File: src/rtl/if_unit_if.sv
// IF-stage bus: stall/redirect control in, instruction-memory read port, IF/ID decode fields out.
interface if_unit_if #(parameter int IMEM_AW = 14);
  logic               stall;
  logic               redirect_en;
  logic [31:0]        redirect_pc;
  logic               imem_rd_en;
  logic [IMEM_AW-1:0] imem_addr;
  logic [31:0]        imem_rdata;
  logic               inst_valid;
  logic [31:0]        PC_out;
  logic [5:0]         opcode;
  logic [4:0]         R_I_A_type_rs;
  logic [4:0]         R_type_rd;
  logic [4:0]         R_I_type_rt;
  logic [4:0]         R_type_shamt;
  logic [5:0]         R_funct_S_snum;
  logic [15:0]        I_type_imm;
  logic [20:0]        A_type_imm;
  logic [25:0]        J_type_imm;
  logic               halted;

  modport master (
    input  stall, redirect_en, redirect_pc, imem_rdata,
    output imem_rd_en, imem_addr, inst_valid, PC_out, opcode, R_I_A_type_rs, R_type_rd,
           R_I_type_rt, R_type_shamt, R_funct_S_snum, I_type_imm, A_type_imm, J_type_imm, halted
  );

  modport slave (
    output stall, redirect_en, redirect_pc, imem_rdata,
    input  imem_rd_en, imem_addr, inst_valid, PC_out, opcode, R_I_A_type_rs, R_type_rd,
           R_I_type_rt, R_type_shamt, R_funct_S_snum, I_type_imm, A_type_imm, J_type_imm, halted
  );
endinterface

File: src/rtl/if_unit.sv
// Instruction fetch: owns PC, drives 1-cycle sync imem, registers IF/ID with a one-entry skid for stalls.
// Optional halt detection is enabled by defining HALT_DETECT_EN.
module if_unit #(
  parameter logic [31:0] RESET_PC    = 32'h0000_0000,
  parameter int          IMEM_AW     = 14,
  parameter logic [5:0]  HALT_OPCODE = 6'h3F
) (
  input  logic      clk,
  input  logic      rst,
  if_unit_if.master bus
);

  logic [31:0] pc;
  logic        inflight_valid;
  logic [31:0] inflight_pc;
  logic        skid_valid;
  logic [31:0] skid_inst;
  logic [31:0] skid_pc;
  logic        inst_valid_q;
  logic [31:0] inst_q;
  logic [31:0] pc_out_q;
  logic        halted_q;
  logic        issue;
  logic        load_vld;
  logic [31:0] load_inst;
  logic [31:0] load_pc;
  logic        halt_hit;

  assign issue = !rst && !bus.stall && !halted_q;

  // A held skid entry is always older than the live response, so it loads first.
  always_comb begin
    load_vld  = 1'b0;
    load_inst = bus.imem_rdata;
    load_pc   = inflight_pc;
    if (skid_valid) begin
      load_vld  = 1'b1;
      load_inst = skid_inst;
      load_pc   = skid_pc;
    end else if (inflight_valid) begin
      load_vld  = 1'b1;
    end
  end

`ifdef HALT_DETECT_EN
  assign halt_hit = load_vld && !bus.stall && !bus.redirect_en && (load_inst[31:26] == HALT_OPCODE);

  always_ff @(posedge clk or posedge rst) begin
    if (rst) begin
      halted_q <= 1'b0;
    end else if (bus.redirect_en) begin
      halted_q <= 1'b0;
    end else if (halt_hit) begin
      halted_q <= 1'b1;
    end
  end
`else
  logic unused_halt_opcode;
  assign unused_halt_opcode = ^HALT_OPCODE;
  assign halt_hit           = 1'b0;
  assign halted_q           = 1'b0;
`endif

  always_ff @(posedge clk or posedge rst) begin
    if (rst) begin
      pc             <= RESET_PC;
      inflight_valid <= 1'b0;
      inflight_pc    <= 32'h0;
      skid_valid     <= 1'b0;
      skid_inst      <= 32'h0;
      skid_pc        <= 32'h0;
      inst_valid_q   <= 1'b0;
      inst_q         <= 32'h0;
      pc_out_q       <= 32'h0;
    end else if (bus.redirect_en) begin
      pc             <= bus.redirect_pc;
      inflight_valid <= 1'b0;
      skid_valid     <= 1'b0;
      inst_valid_q   <= 1'b0;
    end else if (bus.stall) begin
      // No issue happens while stalled, so the skid can never already be occupied here.
      if (inflight_valid) begin
        skid_valid <= 1'b1;
        skid_inst  <= bus.imem_rdata;
        skid_pc    <= inflight_pc;
      end
      inflight_valid <= 1'b0;
    end else begin
      skid_valid   <= 1'b0;
      inst_valid_q <= load_vld;
      if (load_vld) begin
        inst_q   <= load_inst;
        pc_out_q <= load_pc + 32'd1;
      end
      if (halt_hit) begin
        inflight_valid <= 1'b0;
        pc             <= load_pc + 32'd1;
      end else begin
        inflight_valid <= issue;
        inflight_pc    <= pc;
        if (issue) begin
          pc <= pc + 32'd1;
        end
      end
    end
  end

  assign bus.imem_rd_en     = issue;
  assign bus.imem_addr      = pc[IMEM_AW-1:0];
  assign bus.inst_valid     = inst_valid_q;
  assign bus.PC_out         = pc_out_q;
  assign bus.opcode         = inst_q[31:26];
  assign bus.R_I_A_type_rs  = inst_q[25:21];
  assign bus.R_type_rd      = inst_q[20:16];
  assign bus.R_I_type_rt    = inst_q[15:11];
  assign bus.R_type_shamt   = inst_q[10:6];
  assign bus.R_funct_S_snum = inst_q[5:0];
  assign bus.I_type_imm     = inst_q[15:0];
  assign bus.A_type_imm     = inst_q[20:0];
  assign bus.J_type_imm     = inst_q[25:0];
  assign bus.halted         = halted_q;

endmodule

File: src/flat_wrapper.sv
// flat-port wrapper written by rule: the top's interface ports become plain ports
module if_unit_flat 
#(
  parameter logic [31:0] RESET_PC    = 32'h0000_0000,
  parameter int          IMEM_AW     = 14,
  parameter logic [5:0]  HALT_OPCODE = 6'h3F
)
  (clk, rst, bus_stall, bus_redirect_en, bus_redirect_pc, bus_imem_rdata, bus_imem_rd_en, bus_imem_addr, bus_inst_valid, bus_PC_out, bus_opcode, bus_R_I_A_type_rs, bus_R_type_rd, bus_R_I_type_rt, bus_R_type_shamt, bus_R_funct_S_snum, bus_I_type_imm, bus_A_type_imm, bus_J_type_imm, bus_halted);
  if_unit_if #(.IMEM_AW(IMEM_AW)) bus_i ();
  input  logic clk;
  input  logic rst;
  input wire logic [$bits(bus_i.stall)-1:0] bus_stall;
  input wire logic [$bits(bus_i.redirect_en)-1:0] bus_redirect_en;
  input wire logic [$bits(bus_i.redirect_pc)-1:0] bus_redirect_pc;
  input wire logic [$bits(bus_i.imem_rdata)-1:0] bus_imem_rdata;
  output wire logic [$bits(bus_i.imem_rd_en)-1:0] bus_imem_rd_en;
  output wire logic [$bits(bus_i.imem_addr)-1:0] bus_imem_addr;
  output wire logic [$bits(bus_i.inst_valid)-1:0] bus_inst_valid;
  output wire logic [$bits(bus_i.PC_out)-1:0] bus_PC_out;
  output wire logic [$bits(bus_i.opcode)-1:0] bus_opcode;
  output wire logic [$bits(bus_i.R_I_A_type_rs)-1:0] bus_R_I_A_type_rs;
  output wire logic [$bits(bus_i.R_type_rd)-1:0] bus_R_type_rd;
  output wire logic [$bits(bus_i.R_I_type_rt)-1:0] bus_R_I_type_rt;
  output wire logic [$bits(bus_i.R_type_shamt)-1:0] bus_R_type_shamt;
  output wire logic [$bits(bus_i.R_funct_S_snum)-1:0] bus_R_funct_S_snum;
  output wire logic [$bits(bus_i.I_type_imm)-1:0] bus_I_type_imm;
  output wire logic [$bits(bus_i.A_type_imm)-1:0] bus_A_type_imm;
  output wire logic [$bits(bus_i.J_type_imm)-1:0] bus_J_type_imm;
  output wire logic [$bits(bus_i.halted)-1:0] bus_halted;
  assign bus_i.stall = bus_stall;
  assign bus_i.redirect_en = bus_redirect_en;
  assign bus_i.redirect_pc = bus_redirect_pc;
  assign bus_i.imem_rdata = bus_imem_rdata;
  assign bus_imem_rd_en = bus_i.imem_rd_en;
  assign bus_imem_addr = bus_i.imem_addr;
  assign bus_inst_valid = bus_i.inst_valid;
  assign bus_PC_out = bus_i.PC_out;
  assign bus_opcode = bus_i.opcode;
  assign bus_R_I_A_type_rs = bus_i.R_I_A_type_rs;
  assign bus_R_type_rd = bus_i.R_type_rd;
  assign bus_R_I_type_rt = bus_i.R_I_type_rt;
  assign bus_R_type_shamt = bus_i.R_type_shamt;
  assign bus_R_funct_S_snum = bus_i.R_funct_S_snum;
  assign bus_I_type_imm = bus_i.I_type_imm;
  assign bus_A_type_imm = bus_i.A_type_imm;
  assign bus_J_type_imm = bus_i.J_type_imm;
  assign bus_halted = bus_i.halted;
  if_unit #(.RESET_PC(RESET_PC), .IMEM_AW(IMEM_AW), .HALT_OPCODE(HALT_OPCODE)) u_core (.clk(clk), .rst(rst), .bus(bus_i));
endmodule
File: config.mk
export PLATFORM = asap7
export DESIGN_NAME = if_unit_flat
export DESIGN_NICKNAME = d
export VERILOG_FILES = /design/src/rtl/if_unit_if.sv /design/src/rtl/if_unit.sv /design/src/flat_wrapper.sv
export SDC_FILE = /design/constraint.sdc
export NUM_CORES = 1
export LEC_CHECK = 0
export ABC_AREA = 0
export BUFFER_PORTS_ARGS = -buffer_cell BUFx2_ASAP7_75t_R
export CORE_AREA = 1 1 18.2 18.4
export CORNER = WC
export DETAILED_ROUTE_END_ITERATION = 16
export DIE_AREA = 0 0 19.2 19.4
export PLACE_DENSITY = 0.85
export RECOVER_POWER = 50
export SETUP_SLACK_MARGIN = 15.0
export SYNTH_ARGS = -nofsm -noshare
export SYNTH_HDL_FRONTEND = slang
export SYNTH_SLANG_ARGS = --single-unit
File: constraint.sdc
# times in ps, capacitances in fF
create_clock -name clk -period 4550 [get_ports clk]
set_input_delay 910 -clock clk [delete_from_list [all_inputs] [get_ports clk]]
set_output_delay 910 -clock clk [all_outputs]
set_load 2 [all_outputs]
==> flow_metrics.env, run 1 <==
export IMPL_drt_total_wl_mm=3.02
export IMPL_fin_skew_ps=11.0
export IMPL_p_per_area_nw_per_um2=674
export IMPL_fin_ws_ps=2452
export IMPL_leakagePower_nw=1710
export IMPL_crit_fanout=22
export IMPL_dr_pass1_iters=3
export IMPL_ys_types=36
export IMPL_max_freq_mhz=477
export IMPL_fp_row_count=64
export IMPL_final_core_util=0.617
export IMPL_synthAdderAreaFrac=0
export IMPL_cts_hold_buf=0
export IMPL_antenna_left=0
export IMPL_status="finished with violations"
export IMPL_drv_slew=201
export IMPL_path_class="input port to output pin"
export IMPL_setup_viol=0
export IMPL_slew_headroom=-1.16
export IMPL_synth_seq_cells=195
export IMPL_drive_above_1_share=0.373
export IMPL_initial_core_util=0.538
export IMPL_yosys_area_share_xor_xnor=0.0322
export IMPL_yosysWarnings=1
export IMPL_dieWidth_um=19.2
export IMPL_end_kind="output pin"
export IMPL_vias=10894
export IMPL_grt_pass1_vias=9795
export IMPL_cp_required_ps=3640
export IMPL_clkTransAtPathRegs_ps=27
export IMPL_layout_min_cycle_time_ps=2098
export IMPL_startpoint_type="input port"
export IMPL_fp_coreArea_um2=297
export IMPL_netlist_area_um2=160
export IMPL_postPlaceCellArea_um2=177
export IMPL_syn_inst=1143
export IMPL_cts_tree="built"
export IMPL_syn2layout_area_growth_pct=14.6
export IMPL_die_area_um2=372
export IMPL_clkLatencyLatePin_ps=130
export IMPL_initialDrtViolationCount=373
export IMPL_synth_compound_area_share=0.207
export IMPL_ctsLongestPathBuffers=2
export IMPL_grt_total_usage=0.0983
export IMPL_cts_root_buf="BUFx4"
export IMPL_synth_comb_area_leader="compound AO/OA/AOI/OAI gates"
export IMPL_avgViaCountPerCell=6.98
export IMPL_dp_slack_ps=2457
export IMPL_synth_area_per_cell_um2=0.140
export IMPL_numCtsBuffers=17
export IMPL_ys_seq_area_frac=0.463
export IMPL_rsz0062_at_grt="no"
export IMPL_cts_htree_levels=4
export IMPL_design_area_um2=183
export IMPL_max_cap_violations=0
export IMPL_fin_hold_ws_ps=82.2
export IMPL_wl_per_cell_um=1.93
export IMPL_drc=0
export IMPL_tightest_slew_ps=692
export IMPL_n_antenna_cell=0
export IMPL_ir_drop_mv=0.300
export IMPL_final_setup_tns_ps=0
export IMPL_portBuffers=210
export IMPL_routabilityCongestion=0.537
export IMPL_grt_overflow_total=0
export IMPL_nNetsFinal=1487
export IMPL_grt_max_degree=85
export IMPL_layout_common_cells="BUFx2, DFFASRHQNx1, TIEHIx1, NAND2x1, AND2x2"
export IMPL_fin_crit_sh=0.461
export IMPL_cts_sinks=195
export IMPL_cp_arrival_ps=1188
export IMPL_violations="max-slew violations"
export IMPL_post_cts_setup_buffers=0
export IMPL_grt_pass1_wl_mm=4.86
export IMPL_hold_class="flop to flop"
export IMPL_die_h_um=19.4
export IMPL_yosys_area_share_simple=0.197
export IMPL_cts_resized=0
export IMPL_io_pin_count=212
export IMPL_finalHoldViolations=0
export IMPL_dp_hpwl_mm=2.15
export IMPL_final_common_cell="BUFx2"
## synthesized netlist by cell type
master | number | area (um2)
NAND3x1 | 1 | 0.160
AND2x2 | 98 | 8.57
OR5x1 | 10 | 1.17
TIELOx1 | 1 | 0.0437
BUFx6f | 2 | 0.292
OAI22x1 | 1 | 0.146
INVx1 | 98 | 4.29
OR3x1 | 38 | 3.32
OA22x2 | 1 | 0.146
AND4x1 | 3 | 0.306
AOI221x1 | 1 | 0.204
XOR2x2 | 15 | 2.41
OR4x1 | 24 | 2.45
XNOR2x2 | 16 | 2.57
OAI21x1 | 12 | 1.40
DFFASRHQNx1 | 195 | 73.9
XNOR2x1 | 1 | 0.175
AO221x1 | 5 | 0.729
BUFx3 | 6 | 0.525
AOI21x1 | 56 | 6.53
OA21x2 | 75 | 7.65
AND3x1 | 13 | 1.14
NOR2x1 | 21 | 1.84
OA211x2 | 49 | 5.72
NAND2x1 | 116 | 10.1
OA33x2 | 1 | 0.146
AO222x2 | 1 | 0.175
TIEHIx1 | 1 | 0.0437
BUFx2 | 150 | 10.9
AO33x2 | 1 | 0.146
NOR3x1 | 3 | 0.481
AO21x1 | 93 | 8.14
OR2x2 | 22 | 1.92
AOI211x1 | 5 | 0.875
AO32x1 | 7 | 0.816
OA31x2 | 1 | 0.219
## power by group
group	switching [mW]	leakage, nW	internal [mW]
Combinational	0.0186	1100	0.0188
Sequential	0.00648	501	0.0465
Clock	0.0157	104	0.0157
## worst max-delay path, cell delays in order
cell,delay [ps]
BUFx2,32
OR2x2,77
INVx1,98
BUFx2,63
## path summary, 6_finish.rpt
| path | from | end | slack, ps | depth (start not counted) |
|---|---|---|---|---|
| worst max-delay path | bus_stall | bus_imem_rd_en | 2452 | 4 |
| worst min-delay path | u_core.skid_pc[21] | u_core.skid_pc[21] | 82 | 1 |
| worst max register to register | u_core.skid_valid | u_core.bus.PC_out[14] | 3851 | 5 |
| worst min register to register | u_core.skid_pc[21] | u_core.skid_pc[21] | 82 | 1 |
| max in group asynchronous | rst | u_core.inst_q[22] | 2803 | 4 |
| min in group asynchronous | rst | u_core.pc[20] | 965 | 2 |
## layer usage
metal / wire [um] / share of wire / global-route usage / vias up
M1: - / - / - / 4076
M2: 1140 / 0.38 / 0.255 / 5933
M3: 1380 / 0.46 / 0.179 / 796
M4: 429 / 0.14 / 0.0311 / 89
M5: 72 / 0.024 / 0.0228 / 0
M6: 0 / 0 / 0 / 0
M7: 0 / 0 / 0 / -
## state kept, by name (all words and copies together) (netlist names)
signal	flops
u_core.bus.PC_out	32
u_core.inflight_pc	32
u_core.inst_q	32
u_core.pc	32
u_core.skid_inst	32
u_core.skid_pc	32
u_core.bus.inst_valid	1
u_core.inflight_valid	1
u_core.skid_valid	1
## cell families (layout without fill, tap and decap cells)
group                  after synthesis  in the layout
XOR/XNOR                            32             32
other                                2            196
AO/OA/AOI/OAI                      309            309
AND/OR/NAND/NOR                    349            349
flip-flops                         195            195
buffers and inverters              256            351
## cell type report
| cell class | instances | area (um2) |
|---|---|---|
| fill | 1443 | 114 |
| sequential | 195 | 73.9 |
| multi-input combinational | 690 | 69.7 |
| timing repair buffer | 221 | 16.2 |
| tie | 196 | 8.57 |
| inverter | 98 | 4.33 |
| clock buffer | 21 | 4.02 |
| tap | 128 | 3.73 |
| clock inverter | 11 | 2.49 |
## per-stage QoR
step / power, mW / std cells
CTS: 0.124 / 1560
finish: 0.123 / 1560
global route: 0.127 / 1560
floorplan: 0.0856 / 1337
detailed placement: 0.0926 / 1528
global placement: 0.0919 / 1528
Power figures use the tool's default switching activity.
==> run 2, diff against run 1 <==
Settings changed: CORE_AREA 1 1 18.2 18.4 to 1 1 18.7 18.9, DIE_AREA 0 0 19.2 19.4 to 0 0 19.7 19.9, PLACE_DENSITY 0.85 to 0.84.
Clock period 4550 ps to 1800 ps, I/O delays scaled along.
==> flow_metrics.env, run 2 (synthesis gave the netlist of run 1 again) <==
export IMPL_grt_util_m4=0.0307
export IMPL_drc=0
export IMPL_initialDrtViolationCount=329
export IMPL_fill_cells=1565
export IMPL_grt_pass1_wl_mm=5.03
export IMPL_layout_common_cells="BUFx2, DFFASRHQNx1, TIEHIx1, NAND2x1, AND2x2"
export IMPL_avgViaCountPerCell=7.09
export IMPL_numCtsBuffers=17
export IMPL_ir_drop_mv=0.747
export IMPL_p_per_area_nw_per_um2=1690
export IMPL_cts_sinks=195
export IMPL_cts_root_buf="BUFx4"
export IMPL_tightest_slew_ps=860
export IMPL_fin_ws_ps=692
export IMPL_hold_class="flop to flop"
export IMPL_setup_viol=0
export IMPL_grt_max_degree=70
export IMPL_finalHoldViolations=0
export IMPL_max_freq_mhz=903
export IMPL_cp_arrival_ps=1250
export IMPL_clkLatencyLatePin_ps=126
export IMPL_antenna_left=0
export IMPL_rsz0062_at_grt="no"
export IMPL_syn2layout_area_growth_pct=13.8
export IMPL_dp_hpwl_mm=2.26
export IMPL_portBuffers=210
export IMPL_die_area_um2=392
export IMPL_status="finished with violations"
export IMPL_dp_slack_ps=805
export IMPL_max_cap_violations=1
export IMPL_cts_resized=0
export IMPL_path_class="input port to async pin"
export IMPL_wl_per_cell_um=1.98
export IMPL_grt_overflow_total=0
export IMPL_dieWidth_um=19.7
export IMPL_cp_required_ps=1943
export IMPL_wl_m4_um=455
export IMPL_vias=11076
export IMPL_power_total_mw=0.307
export IMPL_routabilityCongestion=0.547
export IMPL_die_h_um=19.9
export IMPL_grt_total_usage=0.0970
export IMPL_grtUsagem3=0.180
export IMPL_violations="max-capacitance violations, max-slew violations"
export IMPL_pwr_share_comb=0.311
export IMPL_cts_hold_buf=0
export IMPL_seqPwrFrac=0.438
export IMPL_grt_pass1_vias=10028
export IMPL_dp_cells=1532
export IMPL_cts_htree_levels=4
export IMPL_post_cts_setup_buffers=0
export IMPL_fin_skew_ps=9.09
export IMPL_final_common_cell="BUFx2"
export IMPL_power_switching_mw=0.0982
export IMPL_pwr_share_clk=0.251
export IMPL_slew_headroom=-1.69
export IMPL_n_antenna_cell=0
export IMPL_use_m2=0.248
export IMPL_p_sw_frac=0.320
export IMPL_drt_total_wl_mm=3.09
export IMPL_dr_pass1_iters=4
export IMPL_cts_tree="built"
export IMPL_drv_slew=118
export IMPL_drive_above_1_share=0.373
export IMPL_end_kind="async pin"
export IMPL_top_usage_layer="M2"
export IMPL_fp_coreArea_um2=315
export IMPL_startpoint_type="input port"
export IMPL_intPower_mw=0.207
export IMPL_m2_length_mm=1.15
export IMPL_final_setup_tns_ps=0
export IMPL_fp_row_count=66
export IMPL_nNetsFinal=1487
export IMPL_layout_min_cycle_time_ps=1108
export IMPL_wl_m3_mm=1.42
export IMPL_initial_core_util=0.508
export IMPL_ctsLongestPathBuffers=2
export IMPL_io_pin_count=212
export IMPL_fin_cells=1563
export IMPL_clkTransAtPathRegs_ps=25
export IMPL_crit_fanout=66
export IMPL_fin_crit_sh=0.615
export IMPL_leakagePower_nw=1700
[run 2: cell types whose count changed in the layout (fill, tap and decap cells not counted), moves of 2 or more]
| cell | previous run | this run |
|---|---|---|
| INVx4 | 4 | 2 |
| BUFx8 | 1 | 3 |
| CKINVDCx6p67 | 2 | 0 |
| INVx3 | 0 | 4 |
| CKINVDCx5p33 | 3 | 0 |
[run 2: worst max-delay path, cell delays in order]
cell   delay (ps)
BUFx2          25
INVx1         362
BUFx2         280
BUFx2         184
[run 2: final cells by class]
type	count	area [um2]	area share
multi-input combinational	690	69.7	0.384
clock buffer	25	4.65	0.0256
sequential	195	73.9	0.407
tap	132	3.85	0.0212
timing repair buffer	221	16.2	0.0891
clock inverter	6	0.496	0.00273
inverter	98	4.33	0.0238
tie	196	8.57	0.0472
[run 2: final timing paths]
kind / slack, ps / to / startpoint / cells after the start
min in group asynchronous: 479 / u_core.pc[16] / rst / 2
max reg2reg: 1135 / u_core.bus.PC_out[29] / u_core.skid_valid / 7
max: 692 / u_core.skid_inst[23] / rst / 4
min reg2reg: 82 / u_core.skid_pc[27] / u_core.skid_pc[27] / 1
min: 82 / u_core.skid_pc[27] / u_core.skid_pc[27] / 1
max in group clk: 797 / bus_imem_rd_en / bus_stall / 4
[run 2: metrics by stage]
step                 util  cell area, um2  hold slack [ps]
floorplan               -             168             79.0
global placement    0.561             177             81.4
detailed placement  0.561             177             82.3
CTS                 0.578             182             82.0
global route        0.578             182             84.9
finish              0.578             182             81.8
[run 2: metal layers]
layer,part of all wire,up-vias
M1,-,4075
M2,0.37,6094
M3,0.46,835
M4,0.15,70
M5,0.020,2
M6,0,0
M7,0,-
[run 2: power by group through the flow]
stage	Combinational, mW	Clock, mW	Sequential, mW
finish	0.0956	0.0770	0.135
detailed placement	0.0960	0	0.136
floorplan	0.0793	0	0.135
CTS	0.0962	0.0777	0.134
global route	0.101	0.0809	0.136
global placement	0.0944	0	0.136
==> run 3, diff against run 2 <==
Clock period 1800 ps to 920 ps, I/O delays scaled along.
==> flow_metrics.env, run 3 (synthesis gave the netlist of run 1 again) <==
export IMPL_status="finished with violations"
export IMPL_violations="max-slew violations"
export IMPL_p_per_area_nw_per_um2=3260
export IMPL_fin_hold_ws_ps=80.5
export IMPL_drt_total_wl_mm=3.08
export IMPL_whs_path_depth=2
export IMPL_path_cells="INVx4, OA33x2, OR4x1, OR2x2, OR5x1, OA211x2"
export IMPL_layout_common_cells="BUFx2, DFFASRHQNx1, TIEHIx1, NAND2x1, AND2x2"
export IMPL_wl_per_cell_um=1.96
export IMPL_grt_pass1_vias=9728
export IMPL_rrSetupSlack_ps=211
export IMPL_postPlaceCellArea_um2=177
export IMPL_pwr_share_comb=0.312
export IMPL_end_kind="flop"
export IMPL_finalHoldViolations=0
export IMPL_dp_cells=1537
export IMPL_die_h_um=19.9
export IMPL_intPower_mw=0.393
export IMPL_grt_total_usage=0.0955
export IMPL_grt_pass1_wl_mm=4.92
export IMPL_path_class="flop to flop"
export IMPL_cp_arrival_ps=824
export IMPL_initial_core_util=0.508
export IMPL_critPathBufInv=1
export IMPL_pwr_share_clk=0.248
export IMPL_leakagePower_nw=1710
export IMPL_vias=11051
export IMPL_fin_skew_ps=11.6
export IMPL_cp_required_ps=1035
export IMPL_rsz0062_at_grt="no"
export IMPL_cts_root_buf="BUFx4"
export IMPL_nNetsFinal=1492
export IMPL_ir_drop_mv=1.42
export IMPL_max_stage_delay_ps=176
export IMPL_numCtsBuffers=17
export IMPL_drc=0
export IMPL_rr_worst_depth=6
export IMPL_syn2layout_area_growth_pct=14.7
export IMPL_seqPwrFrac=0.440
export IMPL_design_area_um2=183
export IMPL_clkLatencyLatePin_ps=129
export IMPL_fin_cells=1568
export IMPL_final_core_util=0.582
export IMPL_holdPathEnd="u_core.pc[16]"
export IMPL_setup_viol=0
export IMPL_antenna_left=0
export IMPL_cts_sinks=195
export IMPL_slowest_stage="DFFASRHQNx1"
export IMPL_max_freq_mhz=1410
export IMPL_io_pin_count=212
export IMPL_fin_crit_sh=0.771
export IMPL_slew_headroom=-0.800
export IMPL_fin_ws_ps=211
export IMPL_crit_fanout=55
export IMPL_dieWidth_um=19.7
export IMPL_die_area_um2=392
export IMPL_ctsLongestPathBuffers=2
export IMPL_grt_overflow_total=0
export IMPL_cp_depth=6
export IMPL_routabilityCongestion=0.556
export IMPL_hold_class="input port to flop"
export IMPL_dr_pass1_iters=4
export IMPL_p_sw_frac=0.340
export IMPL_tightest_slew_ps=576
export IMPL_drv_slew=82
export IMPL_post_cts_setup_buffers=0
export IMPL_cts_resized=0
export IMPL_max_cap_violations=0
export IMPL_layout_min_cycle_time_ps=709
export IMPL_cts_tree="built"
export IMPL_startpoint_type="flop"
export IMPL_final_setup_tns_ps=0
export IMPL_dp_slack_ps=228
export IMPL_cts_htree_levels=4
export IMPL_fp_row_count=66
export IMPL_fp_coreArea_um2=315
export IMPL_n_antenna_cell=0
export IMPL_min_from="bus_redirect_pc[16]"
export IMPL_avgViaCountPerCell=7.05
export IMPL_final_common_cell="BUFx2"
export IMPL_r2r_end="u_core.bus.PC_out[24]"
export IMPL_grt_max_degree=82
export IMPL_power_switching_mw=0.203
export IMPL_fill_cells=1514
export IMPL_critical_path_top_delay_family="simple AND/OR/NAND/NOR gates"
export IMPL_rr_startpoint="u_core.skid_valid"
export IMPL_drive_above_1_share=0.376
export IMPL_initialDrtViolationCount=466
export IMPL_dp_hpwl_mm=2.26
export IMPL_cts_hold_buf=0
export IMPL_clkTransAtPathRegs_ps=28
export IMPL_portBuffers=210
export IMPL_power_total_mw=0.598
-- run 3: changes by cell type in the layout (fill, tap and decap cells not counted), sizes merged --
cell,delta
CKINVDC,+5
BUF,-2
INV,+2
-- run 3: cell type report --
| type | instances | area [um2] | area share |
|---|---|---|---|
| Clock buffer | 18 | 3.54 | 0.0193 |
| Clock inverter | 13 | 2.43 | 0.0133 |
| Inverter | 98 | 4.43 | 0.0242 |
| Multi-Input combinational cell | 690 | 69.7 | 0.381 |
| Sequential cell | 195 | 73.9 | 0.404 |
| Tap cell | 132 | 3.85 | 0.0210 |
| Tie cell | 196 | 8.57 | 0.0468 |
| Timing Repair Buffer | 226 | 16.7 | 0.0911 |
-- run 3: worst max path at each step --
stage                            from  slack [ps]                     to
CTS                 u_core.skid_valid         222  u_core.bus.PC_out[24]
floorplan                         rst         180          u_core.pc[14]
detailed placement  u_core.skid_valid         228  u_core.bus.PC_out[24]
global placement    u_core.skid_valid         239  u_core.bus.PC_out[29]
global route        u_core.skid_valid         196  u_core.bus.PC_out[29]
finish              u_core.skid_valid         211  u_core.bus.PC_out[24]
-- run 3: layer usage --
metal	routed length, um	global-route usage
M7	0	0
M6	0	0
M5	68	0.0203
M4	404	0.0264
M3	1440	0.177
M2	1170	0.247
-- run 3: worst register-to-register path, stage delays in order, from the launching register on --
cell	delay, ps
DFFASRHQNx1	176
INVx4	120
OA33x2	99
OR4x1	87
OR2x2	81
OR5x1	75
OA211x2	56
-- run 3: power by group through the flow --
stage                     registers, mW  logic [mW]  clock network, mW
after floorplan                   0.261       0.154                  0
after global placement            0.265       0.184                  0
after detailed placement          0.266       0.187                  0
after CTS                         0.262       0.188              0.149
after global routing              0.265       0.197              0.155
final                             0.263       0.187              0.148
